File: config.mk
export PLATFORM = ihp-sg13g2
export DESIGN_NAME = tx_mac_interface
export DESIGN_NICKNAME = d
export VERILOG_FILES = /design/src/rtl/tx_mac_interface_pkg.sv /design/src/rtl/tx_mac_interface.sv
export SDC_FILE = /design/constraint.sdc
export NUM_CORES = 1
export LEC_CHECK = 0
export BUFFER_PORTS_ARGS = -buffer_cell sg13g2_buf_4
export CORE_MARGIN = 20
export CORE_UTILIZATION = 40
export CTS_CLUSTER_DIAMETER = 40
export DETAILED_ROUTE_END_ITERATION = 8
export HOLD_SLACK_MARGIN = 0.12
export PLACE_DENSITY = 0.67
export SYNTH_ARGS = -nofsm -noshare
export SYNTH_HDL_FRONTEND = slang
export SYNTH_SLANG_ARGS = --single-unit
File: constraint.sdc
create_clock -name clk -period 4.2 [get_ports clk]
set_clock_uncertainty 0.15 [all_clocks]
set_input_delay 0.84 -clock clk [delete_from_list [all_inputs] [get_ports clk]]
set_output_delay 0.84 -clock clk [all_outputs]
set_load 0.02 [all_outputs]
File: src/rtl/tx_mac_interface_pkg.sv
// Shared definitions for the MAC transmit-side buffer reader.
package tx_mac_interface_pkg;

  // Buffer address MSB; addresses are [BF:0]
  localparam int BF = 7;
  localparam int AW = BF + 1;

  // Header word layout: byte count lives in the top 16 bits
  localparam int TX_LEN_HI = 63;
  localparam int TX_LEN_LO = 48;

  localparam int MAX_FRAME_BYTES_DEF = 9018;

  // One-hot reader states
  typedef enum logic [7:0] {
    S_IDLE     = 8'b0000_0001,
    S_HDR      = 8'b0000_0010,
    S_FILL1    = 8'b0000_0100,
    S_FILL2    = 8'b0000_1000,
    S_LOAD     = 8'b0001_0000,
    S_WAIT_ACK = 8'b0010_0000,
    S_STREAM   = 8'b0100_0000,
    S_DONE     = 8'b1000_0000
  } tx_state_e;

  // ceil(len/8) as a 13-bit word count
  function automatic logic [12:0] word_count(input logic [15:0] len);
    logic [16:0] s;
    s = {1'b0, len} + 17'd7;
    return s[15:3];
  endfunction

  // Byte-valid mask for the final word of a frame
  function automatic logic [7:0] last_mask(input logic [2:0] len_lsb);
    if (len_lsb == 3'd0) return 8'hFF;
    return (8'h01 << len_lsb) - 8'h01;
  endfunction

endpackage

File: src/rtl/tx_mac_interface.sv
// Reads length-prefixed frames from the ring buffer and presents them on the
// 64-bit MAC client Tx interface. A frame is only started once it is fully
// committed by the writer, so underrun can never happen.
module tx_mac_interface
  import tx_mac_interface_pkg::*;
#(
  parameter int MAX_FRAME_BYTES = MAX_FRAME_BYTES_DEF
) (
  input  logic          clk,
  input  logic          reset_n,
  input  logic          tx_enable,
  output logic [63:0]   tx_data,
  output logic [7:0]    tx_data_valid,
  output logic          tx_start,
  output logic          tx_underrun,
  input  logic          tx_ack,
  output logic [AW-1:0] rd_addr,
  input  logic [63:0]   rd_data,
  output logic [AW-1:0] commited_rd_address,
  input  logic [AW-1:0] commited_wr_address,
  output logic [31:0]   frames_sent_counter,
  output logic [31:0]   bad_header_counter
);

  localparam logic [15:0] MAX_LEN = 16'(MAX_FRAME_BYTES);

  tx_state_e     r_state, w_next;
  logic [AW-1:0] r_hdr;        // header slot of frame in flight
  logic [12:0]   r_nw;         // words in frame
  logic [12:0]   r_idx;        // 1-based index of word on tx_data
  logic [7:0]    r_mask;       // valid mask of the last word
  logic [63:0]   r_next_word;  // word2, parked while waiting for tx_ack

  logic [15:0]   w_len;
  logic [12:0]   w_hdr_nw;
  logic          w_bad;
  logic          w_pending;
  logic          w_go;

  assign w_len     = rd_data[TX_LEN_HI:TX_LEN_LO];
  assign w_hdr_nw  = word_count(w_len);
  assign w_bad     = (w_len == 16'd0) || (w_len > MAX_LEN);
  assign w_pending = commited_wr_address != commited_rd_address;
  assign w_go      = tx_enable && w_pending;

  assign tx_underrun = 1'b0;

  // State register
  always_ff @(posedge clk) begin
    if (!reset_n) r_state <= S_IDLE;
    else          r_state <= w_next;
  end

  // Next-state decode
  always_comb begin
    w_next = r_state;
    case (r_state)
      S_IDLE:     if (w_go) w_next = S_HDR;
      S_HDR:      w_next = S_FILL1;
      S_FILL1:    w_next = w_bad ? S_IDLE : S_FILL2;
      S_FILL2:    w_next = S_LOAD;
      S_LOAD:     w_next = S_WAIT_ACK;
      S_WAIT_ACK: if (tx_ack) w_next = (r_nw == 13'd1) ? S_DONE : S_STREAM;
      S_STREAM:   if (r_idx == r_nw) w_next = S_DONE;
      S_DONE:     w_next = S_IDLE;
      default:    w_next = S_IDLE;
    endcase
  end

  // Read pipeline, MAC-side outputs, commit pointer and counters.
  // rd_data trails rd_addr by one cycle, so while streaming the word just
  // returned is always the one that goes out next.
  always_ff @(posedge clk) begin
    if (!reset_n) begin
      tx_data             <= '0;
      tx_data_valid       <= '0;
      tx_start            <= 1'b0;
      rd_addr             <= '0;
      commited_rd_address <= '0;
      frames_sent_counter <= '0;
      bad_header_counter  <= '0;
      r_hdr               <= '0;
      r_nw                <= '0;
      r_idx               <= '0;
      r_mask              <= '0;
      r_next_word         <= '0;
    end else begin
      case (r_state)
        S_IDLE: begin
          tx_data_valid <= '0;
          if (w_go) begin
            rd_addr <= commited_rd_address;
            r_hdr   <= commited_rd_address;
          end
        end
        S_HDR: rd_addr <= rd_addr + 1'b1;
        S_FILL1: begin
          // header word is on rd_data now
          r_nw   <= w_hdr_nw;
          r_mask <= last_mask(w_len[2:0]);
          if (w_bad) begin
            bad_header_counter  <= bad_header_counter + 32'd1;
            commited_rd_address <= (w_len == 16'd0) ? r_hdr + 1'b1
                                                     : r_hdr + AW'(w_hdr_nw) + 1'b1;
          end else begin
            rd_addr <= rd_addr + 1'b1;
          end
        end
        S_FILL2: begin
          tx_data <= rd_data;
          rd_addr <= rd_addr + 1'b1;
        end
        S_LOAD: begin
          r_next_word   <= rd_data;
          tx_start      <= 1'b1;
          tx_data_valid <= (r_nw == 13'd1) ? r_mask : 8'hFF;
        end
        S_WAIT_ACK: begin
          if (tx_ack) begin
            tx_start <= 1'b0;
            if (r_nw == 13'd1) begin
              tx_data_valid <= '0;
            end else begin
              tx_data       <= r_next_word;
              tx_data_valid <= (r_nw == 13'd2) ? r_mask : 8'hFF;
              r_idx         <= 13'd2;
              rd_addr       <= rd_addr + 1'b1;
            end
          end
        end
        S_STREAM: begin
          if (r_idx == r_nw) begin
            tx_data_valid <= '0;
          end else begin
            tx_data       <= rd_data;
            tx_data_valid <= (r_idx + 13'd1 == r_nw) ? r_mask : 8'hFF;
            r_idx         <= r_idx + 13'd1;
            rd_addr       <= rd_addr + 1'b1;
          end
        end
        S_DONE: begin
          commited_rd_address <= r_hdr + AW'(r_nw) + 1'b1;
          frames_sent_counter <= frames_sent_counter + 32'd1;
        end
        default: tx_data_valid <= '0;
      endcase
    end
  end

endmodule

==> flow_results.xml, run 1 <==
<?xml version="1.0" encoding="UTF-8"?>
<metrics>
  <group name="outcome">
    <metric name="status" unit="">finished with violations</metric>
    <metric name="violated_checks" unit="">max-fanout violations</metric>
  </group>
  <group name="sta">
    <metric name="max-slew-margin-rel" unit="%">74.97</metric>
    <metric name="max_slew.worst_pin.slew" unit="ns">0.6277</metric>
    <metric name="timing.final.crit_share" unit="%">70.02</metric>
    <metric name="grt_setup_unrepaired" unit="">no</metric>
    <metric name="max_fanout_violation_count" unit="">1</metric>
    <metric name="timing.final.max_slew_violations" unit="">0</metric>
    <metric name="final.min_clock_period" unit="ns">2.941</metric>
    <metric name="timing.final.hold_violations" unit="">0</metric>
    <metric name="setup_tns" unit="ns">0</metric>
    <metric name="fin_hold_ws" unit="ns">0.1396</metric>
    <metric name="setup-violations-final" unit="">0</metric>
    <metric name="max_freq" unit="GHz">0.3400</metric>
  </group>
  <group name="power">
    <metric name="static-leakage-power" unit="nW">1989</metric>
    <metric name="worst_ir_drop_vdd" unit="V">0.004538</metric>
    <metric name="power_per_cell_area" unit="nW/um2">233.7</metric>
  </group>
  <group name="synth">
    <metric name="syn_avg_cell_area" unit="um2">15.85</metric>
    <metric name="yosys.cell_types.count" unit="">34</metric>
    <metric name="ys_seq_area_share" unit="%">50.01</metric>
    <metric name="synth_seq_cells" unit="">267</metric>
    <metric name="gate_count_post_synth" unit="">1650</metric>
    <metric name="synth_top_flop_cell" unit="">sg13g2_dfrbpq_1</metric>
    <metric name="synth.yosys.warnings" unit="">1</metric>
    <metric name="synthesis.area" unit="um2">26150</metric>
  </group>
  <group name="placement">
    <metric name="port_buffers" unit="">228</metric>
    <metric name="globalplace.congestion" unit="">0.5475</metric>
    <metric name="detailed_place_hpwl" unit="mm">43.84</metric>
    <metric name="dpl_cell_area" unit="um2">31230</metric>
  </group>
  <group name="worst_setup_path">
    <metric name="worst-endpoint-arrival" unit="ns">3.07</metric>
    <metric name="critPathCaptureType" unit="">flip-flop</metric>
    <metric name="timing.critical_path.from_type" unit="">primary input</metric>
    <metric name="critical_path.max_stage_delay" unit="ns">0.29</metric>
    <metric name="worst-path-buf-inv" unit="">1</metric>
    <metric name="worst-setup-path-type" unit="">primary input to flip-flop</metric>
    <metric name="critical_path.most_common_cell" unit="">sg13g2_nor4_2</metric>
    <metric name="worstPathRequired" unit="ns">4.33</metric>
    <metric name="critPathTopFamily" unit="">simple AND/OR/NAND/NOR gates</metric>
    <metric name="cpMaxStageDelayCell" unit="">sg13g2_or4_1</metric>
    <metric name="path_cells" unit="">buf_4 -&gt; or4_1 -&gt; nor4_2 -&gt; a221oi_1 -&gt; nor4_2 -&gt; nand4_1 -&gt; nor4_2 -&gt; nand4_1 -&gt; nor3_2 -&gt; nand3_1 -&gt; xor2_1 -&gt; nor2_2</metric>
    <metric name="critical_path.max_fanout" unit="">5</metric>
  </group>
  <group name="floorplan">
    <metric name="dieHeight" unit="um">295.7</metric>
    <metric name="placementRows" unit="">66</metric>
    <metric name="die_area" unit="um2">87440</metric>
    <metric name="die-width" unit="um">295.7</metric>
    <metric name="io-pin-count" unit="">230</metric>
    <metric name="initial_utilization" unit="%">41.05</metric>
    <metric name="taps" unit="">0</metric>
    <metric name="core-area" unit="um2">63710</metric>
  </group>
  <group name="grt">
    <metric name="globalRouteTotalUtil" unit="%">8.383</metric>
    <metric name="pin_count_of_the_biggest_net_entering_global_routing" unit="">17</metric>
    <metric name="number_of_global_route_vias_before_repair" unit="">12670</metric>
    <metric name="grt_first_pass_wirelength" unit="mm">87.42</metric>
    <metric name="antenna_violations_before_repair" unit="">0</metric>
    <metric name="globalRoute.totalOverflow" unit="">0</metric>
  </group>
  <group name="clocking">
    <metric name="cts_buffers" unit="">84</metric>
    <metric name="clkSlewWorstSetupHoldPaths" unit="ns">0.02</metric>
    <metric name="cts_num_sinks" unit="">267</metric>
    <metric name="htreeDepth" unit="">4</metric>
    <metric name="clock_tree.root_cell" unit="">sg13g2_buf_8</metric>
    <metric name="clock_path_buffers" unit="">3</metric>
    <metric name="cts_hold_buffers" unit="">0</metric>
    <metric name="postCtsResizedCells" unit="">0</metric>
    <metric name="cts_tree" unit="">built</metric>
    <metric name="number_of_setup_buffers_added_after_cts" unit="">0</metric>
    <metric name="clk_latency" unit="ns">0.40</metric>
  </group>
  <group name="route">
    <metric name="drt_pre_antenna_iters" unit="">4</metric>
    <metric name="route.final.wire_length" unit="mm">56.16</metric>
    <metric name="drt-initial-drc-count" unit="">629</metric>
    <metric name="avgRoutedWirePerCell" unit="um">24.74</metric>
    <metric name="drc_errors" unit="">0</metric>
    <metric name="drt.antenna.violating_nets" unit="">0</metric>
    <metric name="via_count" unit="">12100</metric>
    <metric name="detail_route.vias_per_cell" unit="">5.329</metric>
  </group>
  <group name="finish">
    <metric name="num-nets-final" unit="">2292</metric>
    <metric name="post_route_cells_drive_above_1_share" unit="%">15.77</metric>
    <metric name="layout.cell_area.non_filler" unit="um2">36070</metric>
    <metric name="area_growth" unit="%">37.94</metric>
    <metric name="postLayoutCoreUtil" unit="%">56.62</metric>
    <metric name="antenna_cells" unit="">0</metric>
  </group>
  <group name="run">
    <metric name="max_cap_viol_count" unit="">0</metric>
  </group>
  <group name="hold_path">
    <metric name="hp-class" unit="">flip-flop to flip-flop</metric>
  </group>
</metrics>
-- tightest hold or removal path: stages, from the launching register on --
cell and delay, ns:
sg13g2_dfrbpq_1 0.17, sg13g2_inv_1 0.03, sg13g2_a21oi_1 0.05
-- layout make-up --
cell class              count  area [um2]
clock buffers             108        4638
clock inverters            32       205.0
fillers                  3458       27630
inverters                  32       174.2
multi-input cells        1211       11820
flip-flops and latches    267       13080
tie cells                 268        1945
repair buffers            352        4209
-- state kept, by name, summed over array words and instances, names as in the netlist --
name / cells
r_hdr: 8
tx_data: 64
r_next_word: 64
commited_rd_address: 8
rd_addr: 8
tx_start: 1
r_mask: 8
r_state: 8
bad_header_counter: 32
r_idx: 13
r_nw: 13
frames_sent_counter: 32
tx_data_valid: 8
-- power breakdown --
group | total, mW | internal (mW) | switching (mW)
logic | 0.224 | 0.0806 | 0.143
registers | 3.46 | 3.46 | 0.00502
clock network | 4.74 | 3.54 | 1.20
total | 8.43 | 7.08 | 1.35
-- layout by cell type (no fill, tap or decap), drive strengths merged, types with 31 or more instances in the layout --
cell      n
nor3     31
xnor2    72
and2     98
dfrbpq  267
inv      64
nand2   211
a21oi   208
buf     460
tiehi   267
xor2     46
nand3    38
mux2     70
nor2    231
o21ai    71
-- per-stage QoR --
stage | setup WS [ns] | total power, mW | std cells
2_1_floorplan | 1.269 | 3.617 | 1916
3_3_place_gp | 0.8660 | 3.702 | 2130
3_5_place_dp | 0.8502 | 3.706 | 2130
4_1_cts | 1.264 | 8.466 | 2270
5_1_grt | 1.098 | 8.624 | 2270
6_report | 1.259 | 8.430 | 2270
-- cell families after synthesis --
group	Yosys count	share of synthesized area [%]
AOI/OAI and AO/OA	304	10.85
xor gates and xnor gates	118	6.549
buffers and inverters	170	4.725
DFF	267	50.01
muxes	70	4.856
other	2	0.05550
and+or+nand+nor	719	22.95
-- metal layers --
| layer | global-route usage [%] | routed length, um | up-vias |
|---|---|---|---|
| Metal1 | - | - | 6619 |
| Metal2 | 20.94 | 30760 | 5304 |
| Metal3 | 13.30 | 24330 | 172 |
| Metal4 | 0.06814 | 1066 | 2 |
| Metal5 | 0 | 5 | - |
-- cells in the mapped netlist, drive strengths merged (28+ instances only) --
cell	instances	area [um2]
dfrbpq	267	13080
nand2	211	1531
mux2	70	1270
and2	98	889.1
o21ai	71	644.1
nand4	28	304.8
xnor2	72	1045
buf	138	1061
a21oi	208	1887
nor2	231	1680
nor3	31	295.7
inv	32	174.2
xor2	46	667.7
nand3	38	344.7
-- final timing paths --
path / slack [ns] / cells after the start / startpoint / end
worst max-delay path: 1.26 / 12 / rd_data[48] / bad_header_counter[31]$_SDFFE_PN0P_
worst min-delay path: 0.14 / 2 / r_mask[0]$_SDFFE_PN0P_ / r_mask[0]$_SDFFE_PN0P_
worst max register to register: 1.42 / 13 / r_state[3]$_SDFFE_PN0P_ / tx_data[24]$_SDFFE_PN0P_
worst min register to register: 0.14 / 2 / r_mask[0]$_SDFFE_PN0P_ / r_mask[0]$_SDFFE_PN0P_
(Power assumes the default switching activity.)
==> inputs of run 2 (changes only) <==
Settings changed: ABC_AREA set to 1, PLACE_DENSITY 0.67 to 0.7.
Clock period 4.2 ns to 2.5 ns, I/O delays scaled along.
==> flow_results.xml, run 2 <==
<?xml version="1.0" encoding="UTF-8"?>
<metrics>
  <group name="power">
    <metric name="seq_power_share" unit="%">39.9</metric>
    <metric name="power_frac_comb" unit="%">3.7</metric>
    <metric name="p_total" unit="mW">14.73</metric>
    <metric name="clock_power_share" unit="%">56.4</metric>
    <metric name="internal_power" unit="mW">12.30</metric>
    <metric name="static-leakage-power" unit="nW">1813</metric>
    <metric name="switchingPower" unit="mW">2.429</metric>
    <metric name="power_per_cell_area" unit="nW/um2">397.1</metric>
    <metric name="power_switching_share" unit="%">16.49</metric>
    <metric name="worst_ir_drop_vdd" unit="V">0.01905</metric>
  </group>
  <group name="synth">
    <metric name="synth_seq_cells" unit="">267</metric>
    <metric name="gate_count_post_synth" unit="">1673</metric>
    <metric name="yosys.cell_types.count" unit="">30</metric>
    <metric name="synthTopCellsByArea" unit="">sg13g2_dfrbpq_1 (53%), sg13g2_a21oi_1 (10%), sg13g2_o21ai_1 (7.5%), sg13g2_nor2_1 (6.4%), sg13g2_inv_1 (4.8%)</metric>
    <metric name="largest_family_of_logic_cells_by_synthesized_area" unit="">compound AO/OA/AOI/OAI gates</metric>
    <metric name="synth-compound-area-share" unit="%">18.80</metric>
    <metric name="yosys.area_share.simple" unit="%">17.49</metric>
    <metric name="yosys.area_share.xor_xnor" unit="%">3.274</metric>
    <metric name="syn_avg_cell_area" unit="um2">14.84</metric>
    <metric name="yosys.area.top_type_share" unit="%">52.68</metric>
    <metric name="ys_top_cells_by_count" unit="">sg13g2_a21oi_1 (281), sg13g2_dfrbpq_1 (267), sg13g2_inv_1 (219)</metric>
    <metric name="ys_seq_area_share" unit="%">52.68</metric>
    <metric name="synth_mux_area_share" unit="%">0</metric>
    <metric name="synthMostInstantiatedCell" unit="">sg13g2_a21oi_1</metric>
    <metric name="synth_largest_area_cell" unit="">sg13g2_dfrbpq_1</metric>
    <metric name="synth.yosys.warnings" unit="">1</metric>
    <metric name="synth_top_flop_cell" unit="">sg13g2_dfrbpq_1</metric>
    <metric name="synthesis.area" unit="um2">24830</metric>
  </group>
  <group name="outcome">
    <metric name="status" unit="">finished with violations</metric>
    <metric name="violated_checks" unit="">max-fanout violations, negative setup slack</metric>
  </group>
  <group name="worst_setup_path">
    <metric name="worst-setup-path-type" unit="">flip-flop to flip-flop</metric>
    <metric name="critical_path.max_fanout" unit="">3</metric>
    <metric name="worst-endpoint-arrival" unit="ns">2.64</metric>
    <metric name="timing.critical_path.from_type" unit="">flip-flop</metric>
    <metric name="timing.rr.start" unit="">r_state[2]$_SDFFE_PN0P_</metric>
    <metric name="worstPathRequired" unit="ns">2.62</metric>
    <metric name="critPathCaptureType" unit="">flip-flop</metric>
    <metric name="critical_path.startpoint" unit="">r_state[2]$_SDFFE_PN0P_</metric>
    <metric name="timing.reg2reg.worst_path_depth" unit="">20</metric>
  </group>
  <group name="finish">
    <metric name="instances_no_fill" unit="">2498</metric>
    <metric name="area_growth" unit="%">49.38</metric>
    <metric name="num-nets-final" unit="">2515</metric>
    <metric name="post_route_cells_drive_above_1_share" unit="%">17.09</metric>
    <metric name="reg_top3" unit="">r_next_word (64), tx_data (64)</metric>
    <metric name="mostFrequentLayoutCell" unit="">sg13g2_a21oi_1</metric>
    <metric name="commonest_cells_after_routing_fill_and_taps_aside" unit="">sg13g2_a21oi_1 (281), sg13g2_tiehi (267), sg13g2_dfrbpq_1 (264)</metric>
    <metric name="antenna_cells" unit="">0</metric>
  </group>
  <group name="sta">
    <metric name="max-slew-margin-rel" unit="%">87.43</metric>
    <metric name="timing.final.hold_violations" unit="">0</metric>
    <metric name="max_fanout_violation_count" unit="">1</metric>
    <metric name="timing.final.max_slew_violations" unit="">0</metric>
    <metric name="final.min_clock_period" unit="ns">2.519</metric>
    <metric name="grt_setup_unrepaired" unit="">yes</metric>
    <metric name="pnr_worst_setup_slack" unit="ns">-0.01884</metric>
    <metric name="setup-violations-final" unit="">2</metric>
    <metric name="max_slew.worst_pin.slew" unit="ns">0.3152</metric>
    <metric name="timing.final.crit_share" unit="%">100.8</metric>
    <metric name="fin_hold_ws" unit="ns">0.1406</metric>
    <metric name="max_freq" unit="GHz">0.3970</metric>
  </group>
  <group name="route">
    <metric name="metal4WireLength" unit="mm">1.549</metric>
    <metric name="drt.antenna.violating_nets" unit="">0</metric>
    <metric name="drc_errors" unit="">0</metric>
    <metric name="drt_pre_antenna_iters" unit="">4</metric>
    <metric name="route.final.wire_length" unit="mm">56.98</metric>
    <metric name="detail_route.vias_per_cell" unit="">5.359</metric>
    <metric name="drt-initial-drc-count" unit="">688</metric>
    <metric name="routed-wl-metal3" unit="mm">26.23</metric>
    <metric name="via_count" unit="">13390</metric>
    <metric name="avgRoutedWirePerCell" unit="um">22.81</metric>
    <metric name="drt-metal2-wl" unit="mm">29.19</metric>
  </group>
  <group name="clocking">
    <metric name="cts_num_sinks" unit="">267</metric>
    <metric name="clk_latency" unit="ns">0.40</metric>
    <metric name="clock_tree.root_cell" unit="">sg13g2_buf_8</metric>
    <metric name="cts_tree" unit="">built</metric>
    <metric name="clkSlewWorstSetupHoldPaths" unit="ns">0.02</metric>
    <metric name="htreeDepth" unit="">4</metric>
    <metric name="clock_path_buffers" unit="">3</metric>
    <metric name="cts_buffers" unit="">82</metric>
  </group>
  <group name="hold_path">
    <metric name="hold-path-cell-count" unit="">2</metric>
    <metric name="hp-class" unit="">flip-flop to flip-flop</metric>
    <metric name="holdCritStartpoint" unit="">r_next_word[49]$_SDFFE_PN0P_</metric>
  </group>
  <group name="placement">
    <metric name="port_buffers" unit="">228</metric>
    <metric name="detailed_place_hpwl" unit="mm">43.43</metric>
    <metric name="globalplace.congestion" unit="">0.5874</metric>
    <metric name="dp.cells" unit="">2292</metric>
    <metric name="pre_cts_ws" unit="ns">-0.1411</metric>
  </group>
  <group name="run">
    <metric name="max_cap_viol_count" unit="">0</metric>
  </group>
  <group name="floorplan">
    <metric name="die-width" unit="um">289.2</metric>
    <metric name="dieHeight" unit="um">289.2</metric>
    <metric name="core-area" unit="um2">61090</metric>
    <metric name="initial_utilization" unit="%">40.64</metric>
    <metric name="io-pin-count" unit="">230</metric>
    <metric name="placementRows" unit="">65</metric>
    <metric name="taps" unit="">0</metric>
    <metric name="die_area" unit="um2">83610</metric>
  </group>
  <group name="grt">
    <metric name="antenna_violations_before_repair" unit="">0</metric>
    <metric name="globalRoute.totalOverflow" unit="">0</metric>
    <metric name="number_of_global_route_vias_before_repair" unit="">13410</metric>
    <metric name="pin_count_of_the_biggest_net_entering_global_routing" unit="">17</metric>
    <metric name="grt_first_pass_wirelength" unit="mm">88.60</metric>
    <metric name="globalRouteTotalUtil" unit="%">8.843</metric>
  </group>
</metrics>
==> run 2: path summary, 6_finish.rpt <==
check                                               to  slack [ns]
setup / recovery  frames_sent_counter[27]$_SDFFE_PN0P_       -0.02
setup reg to reg  frames_sent_counter[27]$_SDFFE_PN0P_       -0.02
hold reg to reg           r_next_word[49]$_SDFFE_PN0P_        0.14
hold / removal            r_next_word[49]$_SDFFE_PN0P_        0.14
==> run 2: repair_timing <==
| action | 4_1_cts | 5_1_grt |
|---|---|---|
| pin swaps | 0 | 12 |
| hold buffers | 41 | 3 |
| setup endpoints to repair | 12 | 79 |
| hold endpoints to repair | 41 | 3 |
| setup buffers | 2 | 17 |
| gates resized for setup | 2 | 23 |
==> run 2: layer usage <==
layer | track usage (%) | share of wire (%)
Metal5 | 0 | 0.0070
Metal4 | 0.1126 | 2.7
Metal2 | 21.25 | 51
Metal3 | 14.66 | 46
==> run 2: per-stage QoR <==
step | TNS, ns | cell area [um2] | utilization (%)
finish | -0.03143 | 37090 | 60.71
global route | -0.8628 | 37090 | 60.71
CTS | 0 | 36820 | 60.27
detailed placement | -0.6362 | 31070 | 50.85
global placement | -0.3284 | 31060 | 50.84
floorplan | 0 | 26810 | -
==> run 2: cell type report <==
type,count,area [um2]
fill,3083,24000
sequential,267,13090
multi-input combinational,1087,9952
timing repair buffer,513,5844
clock buffer,112,4841
tie,268,1945
inverter,220,1199
clock inverter,31,223.2
==> run 2: power by group through the flow <==
stage / logic, mW / registers, mW / clock network [mW]
2_1_floorplan: 0.272 / 5.92 / 0
3_3_place_gp: 0.479 / 5.91 / 0
3_5_place_dp: 0.490 / 5.91 / 0
4_1_cts: 0.536 / 5.87 / 8.36
5_1_grt: 0.611 / 5.87 / 8.59
6_report: 0.547 / 5.87 / 8.31
==> run 2: cells by family (layout without fill, tap and decap cells) <==
logic type | count (synthesis) | after routing
and+or+nand+nor | 526 | 526
other | 2 | 268
AOI/OAI and AO/OA | 505 | 505
xor gates and xnor gates | 56 | 56
DFF | 267 | 267
buffers and inverters | 317 | 876
==> run 2: critical path: stages (launching register included) <==
cell	delay, ns
sg13g2_dfrbpq_2	0.19
sg13g2_nor2_2	0.08
sg13g2_nand3_1	0.13
sg13g2_nor2_2	0.12
sg13g2_nand2_2	0.08
sg13g2_nor2b_2	0.08
sg13g2_nand2_2	0.08
sg13g2_nor3_2	0.09
sg13g2_nand4_1	0.17
sg13g2_nor3_2	0.14
sg13g2_nand4_1	0.17
sg13g2_nor3_2	0.17
sg13g2_nand2_2	0.09
sg13g2_nor2_2	0.09
sg13g2_nand2_2	0.07
sg13g2_nor3_2	0.09
sg13g2_nand4_1	0.10
sg13g2_buf_2	0.11
sg13g2_nor2_2	0.08
sg13g2_buf_2	0.10
sg13g2_nor3_2	0.03
==> inputs of run 3 (changes only) <==
Settings changed: BUFFER_PORTS_ARGS -buffer_cell sg13g2_buf_4 to unset, DONT_BUFFER_PORTS set to 1, GPL_TIMING_DRIVEN set to 0, PLACE_DENSITY 0.7 to 0.65.
==> flow_results.xml, run 3 (synthesized netlist as in run 2, its figures left out) <==
<?xml version="1.0" encoding="UTF-8"?>
<metrics>
  <group name="worst_setup_path">
    <metric name="critPathCaptureType" unit="">flip-flop</metric>
    <metric name="critical_path.max_fanout" unit="">4</metric>
    <metric name="worst-endpoint-arrival" unit="ns">2.72</metric>
    <metric name="timing.rr.start" unit="">r_state[3]$_SDFFE_PN0P_</metric>
    <metric name="reg2reg_to" unit="">frames_sent_counter[28]$_SDFFE_PN0P_</metric>
    <metric name="timing.reg2reg.worst_path_depth" unit="">22</metric>
    <metric name="critical_path.startpoint" unit="">r_state[3]$_SDFFE_PN0P_</metric>
    <metric name="worst-setup-path-type" unit="">flip-flop to flip-flop</metric>
    <metric name="ff2ff_setup_slack" unit="ns">-0.09</metric>
    <metric name="worstPathRequired" unit="ns">2.64</metric>
    <metric name="timing.critical_path.from_type" unit="">flip-flop</metric>
  </group>
  <group name="clocking">
    <metric name="cts_tree" unit="">built</metric>
    <metric name="htreeDepth" unit="">4</metric>
    <metric name="clock_tree.root_cell" unit="">sg13g2_buf_8</metric>
    <metric name="cts_buffers" unit="">83</metric>
    <metric name="clock_path_buffers" unit="">3</metric>
    <metric name="cts_num_sinks" unit="">267</metric>
    <metric name="clk_latency" unit="ns">0.41</metric>
    <metric name="clkSlewWorstSetupHoldPaths" unit="ns">0.02</metric>
  </group>
  <group name="route">
    <metric name="detail_route.vias_per_cell" unit="">5.681</metric>
    <metric name="via_count" unit="">13120</metric>
    <metric name="avgRoutedWirePerCell" unit="um">27.41</metric>
    <metric name="drc_errors" unit="">0</metric>
    <metric name="route.final.wire_length" unit="mm">63.31</metric>
    <metric name="drt-initial-drc-count" unit="">701</metric>
    <metric name="drt_pre_antenna_iters" unit="">6</metric>
    <metric name="drt.antenna.violating_nets" unit="">0</metric>
  </group>
  <group name="grt">
    <metric name="antenna_violations_before_repair" unit="">0</metric>
    <metric name="number_of_global_route_vias_before_repair" unit="">13060</metric>
    <metric name="globalRoute.totalOverflow" unit="">0</metric>
    <metric name="pin_count_of_the_biggest_net_entering_global_routing" unit="">17</metric>
    <metric name="grt_first_pass_wirelength" unit="mm">94.63</metric>
    <metric name="globalRouteTotalUtil" unit="%">9.763</metric>
  </group>
  <group name="placement">
    <metric name="port_buffers" unit="">0</metric>
    <metric name="globalplace.congestion" unit="">0.5606</metric>
    <metric name="pre_cts_ws" unit="ns">-0.6331</metric>
    <metric name="detailed_place_hpwl" unit="mm">47.00</metric>
  </group>
  <group name="outcome">
    <metric name="status" unit="">finished with violations</metric>
    <metric name="violated_checks" unit="">max-fanout violations, negative setup slack</metric>
  </group>
  <group name="finish">
    <metric name="sequential_cell_area" unit="um2">13090</metric>
    <metric name="num-fill-cells" unit="">3228</metric>
    <metric name="postLayoutCoreUtil" unit="%">55.86</metric>
    <metric name="multiInputGateArea" unit="um2">10030</metric>
    <metric name="num-nets-final" unit="">2330</metric>
    <metric name="antenna_cells" unit="">0</metric>
    <metric name="mostFrequentLayoutCell" unit="">sg13g2_a21oi_1</metric>
    <metric name="post_route_cells_drive_above_1_share" unit="%">9.394</metric>
    <metric name="area_growth" unit="%">37.44</metric>
    <metric name="commonest_cells_after_routing_fill_and_taps_aside" unit="">sg13g2_a21oi_1 (281), sg13g2_tiehi (267), sg13g2_dfrbpq_1 (260)</metric>
    <metric name="reg_top3" unit="">r_next_word (64), tx_data (64)</metric>
  </group>
  <group name="sta">
    <metric name="grt_setup_unrepaired" unit="">yes</metric>
    <metric name="setup-violations-final" unit="">5</metric>
    <metric name="final.min_clock_period" unit="ns">2.587</metric>
    <metric name="max_slew.worst_pin.slew" unit="ns">0.3360</metric>
    <metric name="max_freq" unit="GHz">0.3865</metric>
    <metric name="max_fanout_violation_count" unit="">1</metric>
    <metric name="timing.final.crit_share" unit="%">103.5</metric>
    <metric name="pnr_worst_setup_slack" unit="ns">-0.08745</metric>
    <metric name="timing.final.hold_violations" unit="">0</metric>
    <metric name="max-slew-margin-rel" unit="%">86.60</metric>
    <metric name="timing.final.max_slew_violations" unit="">0</metric>
    <metric name="setup_tns" unit="ns">-0.2142</metric>
  </group>
  <group name="hold_path">
    <metric name="hp-class" unit="">flip-flop to flip-flop</metric>
    <metric name="worst_hold_path.endpoint" unit="">r_next_word[49]$_SDFFE_PN0P_</metric>
    <metric name="holdCritStartpoint" unit="">r_next_word[49]$_SDFFE_PN0P_</metric>
    <metric name="hold-path-cell-count" unit="">2</metric>
  </group>
  <group name="power">
    <metric name="p_total" unit="mW">14.35</metric>
    <metric name="power_per_cell_area" unit="nW/um2">420.6</metric>
    <metric name="static-leakage-power" unit="nW">1927</metric>
    <metric name="worst_ir_drop_vdd" unit="V">0.007316</metric>
  </group>
  <group name="floorplan">
    <metric name="core-area" unit="um2">61090</metric>
    <metric name="taps" unit="">0</metric>
    <metric name="die-width" unit="um">289.2</metric>
    <metric name="die_area" unit="um2">83610</metric>
    <metric name="io-pin-count" unit="">230</metric>
    <metric name="placementRows" unit="">65</metric>
    <metric name="dieHeight" unit="um">289.2</metric>
    <metric name="initial_utilization" unit="%">40.64</metric>
  </group>
  <group name="run">
    <metric name="max_cap_viol_count" unit="">0</metric>
  </group>
</metrics>
==> run 3: cell count changes in the layout (fill, tap and decap cells not counted), sizes merged <==
cell / change
inv: +3
buf: -210
dlygate4sd3: +19
==> run 3: worst max-delay path by stage <==
stage | to | cells past startpoint | slack, ns
2_1_floorplan | bad_header_counter[24]$_SDFFE_PN0P_ | 24 | 0.006
3_3_place_gp | rd_addr[6]$_SDFFE_PN0P_ | 14 | -0.52
3_5_place_dp | rd_addr[6]$_SDFFE_PN0P_ | 15 | -0.63
4_1_cts | frames_sent_counter[12]$_SDFFE_PN0P_ | 30 | -0.05
5_1_grt | frames_sent_counter[28]$_SDFFE_PN0P_ | 22 | -0.28
6_report | frames_sent_counter[28]$_SDFFE_PN0P_ | 22 | -0.09
==> run 3: layout make-up <==
class / instances / share of cell area, %
plain buffers: 97 / 2.105
repair buffers: 230 / 6.672
clock buffers: 107 / 13.58
inverters: 220 / 3.557
flip-flops and latches: 267 / 38.36
tie cells: 268 / 5.699
clock inverters: 34 / 0.6380
multi-input cells: 1087 / 29.38
==> run 3: critical path, stage by stage (launching register included) <==
cell and delay, ns:
sg13g2_dfrbpq_2 0.18, sg13g2_nor2_2 0.06, sg13g2_nand3_1 0.09, sg13g2_buf_2 0.10, sg13g2_nor2_2 0.11, sg13g2_nand2_2 0.07
sg13g2_nor2b_2 0.07, sg13g2_nand2_2 0.06, sg13g2_nor3_2 0.10, sg13g2_nand4_1 0.16, sg13g2_buf_1 0.12, sg13g2_nor3_2 0.10
sg13g2_nand4_1 0.17, sg13g2_nor3_2 0.13, sg13g2_nand2_2 0.08, sg13g2_nor2_2 0.07, sg13g2_nand2_2 0.07, sg13g2_nor3_2 0.10
sg13g2_nand4_1 0.11, sg13g2_buf_2 0.12, sg13g2_nor3_2 0.11, sg13g2_buf_1 0.10, sg13g2_nor3_2 0.03
==> run 3: what timing repair did <==
item	in CTS	in global routing
cloned	0	0
endpoints found under the hold margin	73	0
setup buffers	55	35
endpoints found under the setup margin	77	92
pin swaps	10	28
resized for setup	25	35
hold buffers	63	0
==> run 3: per-layer routing <==
layer	track usage [%]	routed length, um	share of wire, %
Metal2	23.80	32190	51
Metal3	15.60	28070	44
Metal4	0.5322	3030	4.8
Metal5	0	13	0.021
==> run 3: metrics by stage <==
stage / cell area, um2 / instances / hold slack [ns]
2_1_floorplan: 26810 / 1939 / 0.1193
3_3_place_gp: 26810 / 1939 / 0.1318
3_5_place_dp: 27450 / 2027 / 0.1343
4_1_cts: 33820 / 2286 / 0.1385
5_1_grt: 34130 / 2310 / 0.1389
6_report: 34130 / 2310 / 0.1431
==> run 3: where the power goes <==
group | switching (mW) | internal, mW | total (mW)
combinational | 0.294 | 0.170 | 0.465
sequential | 0.0402 | 5.85 | 5.89
clock | 2.05 | 5.95 | 8.00
total | 2.38 | 12.0 | 14.4
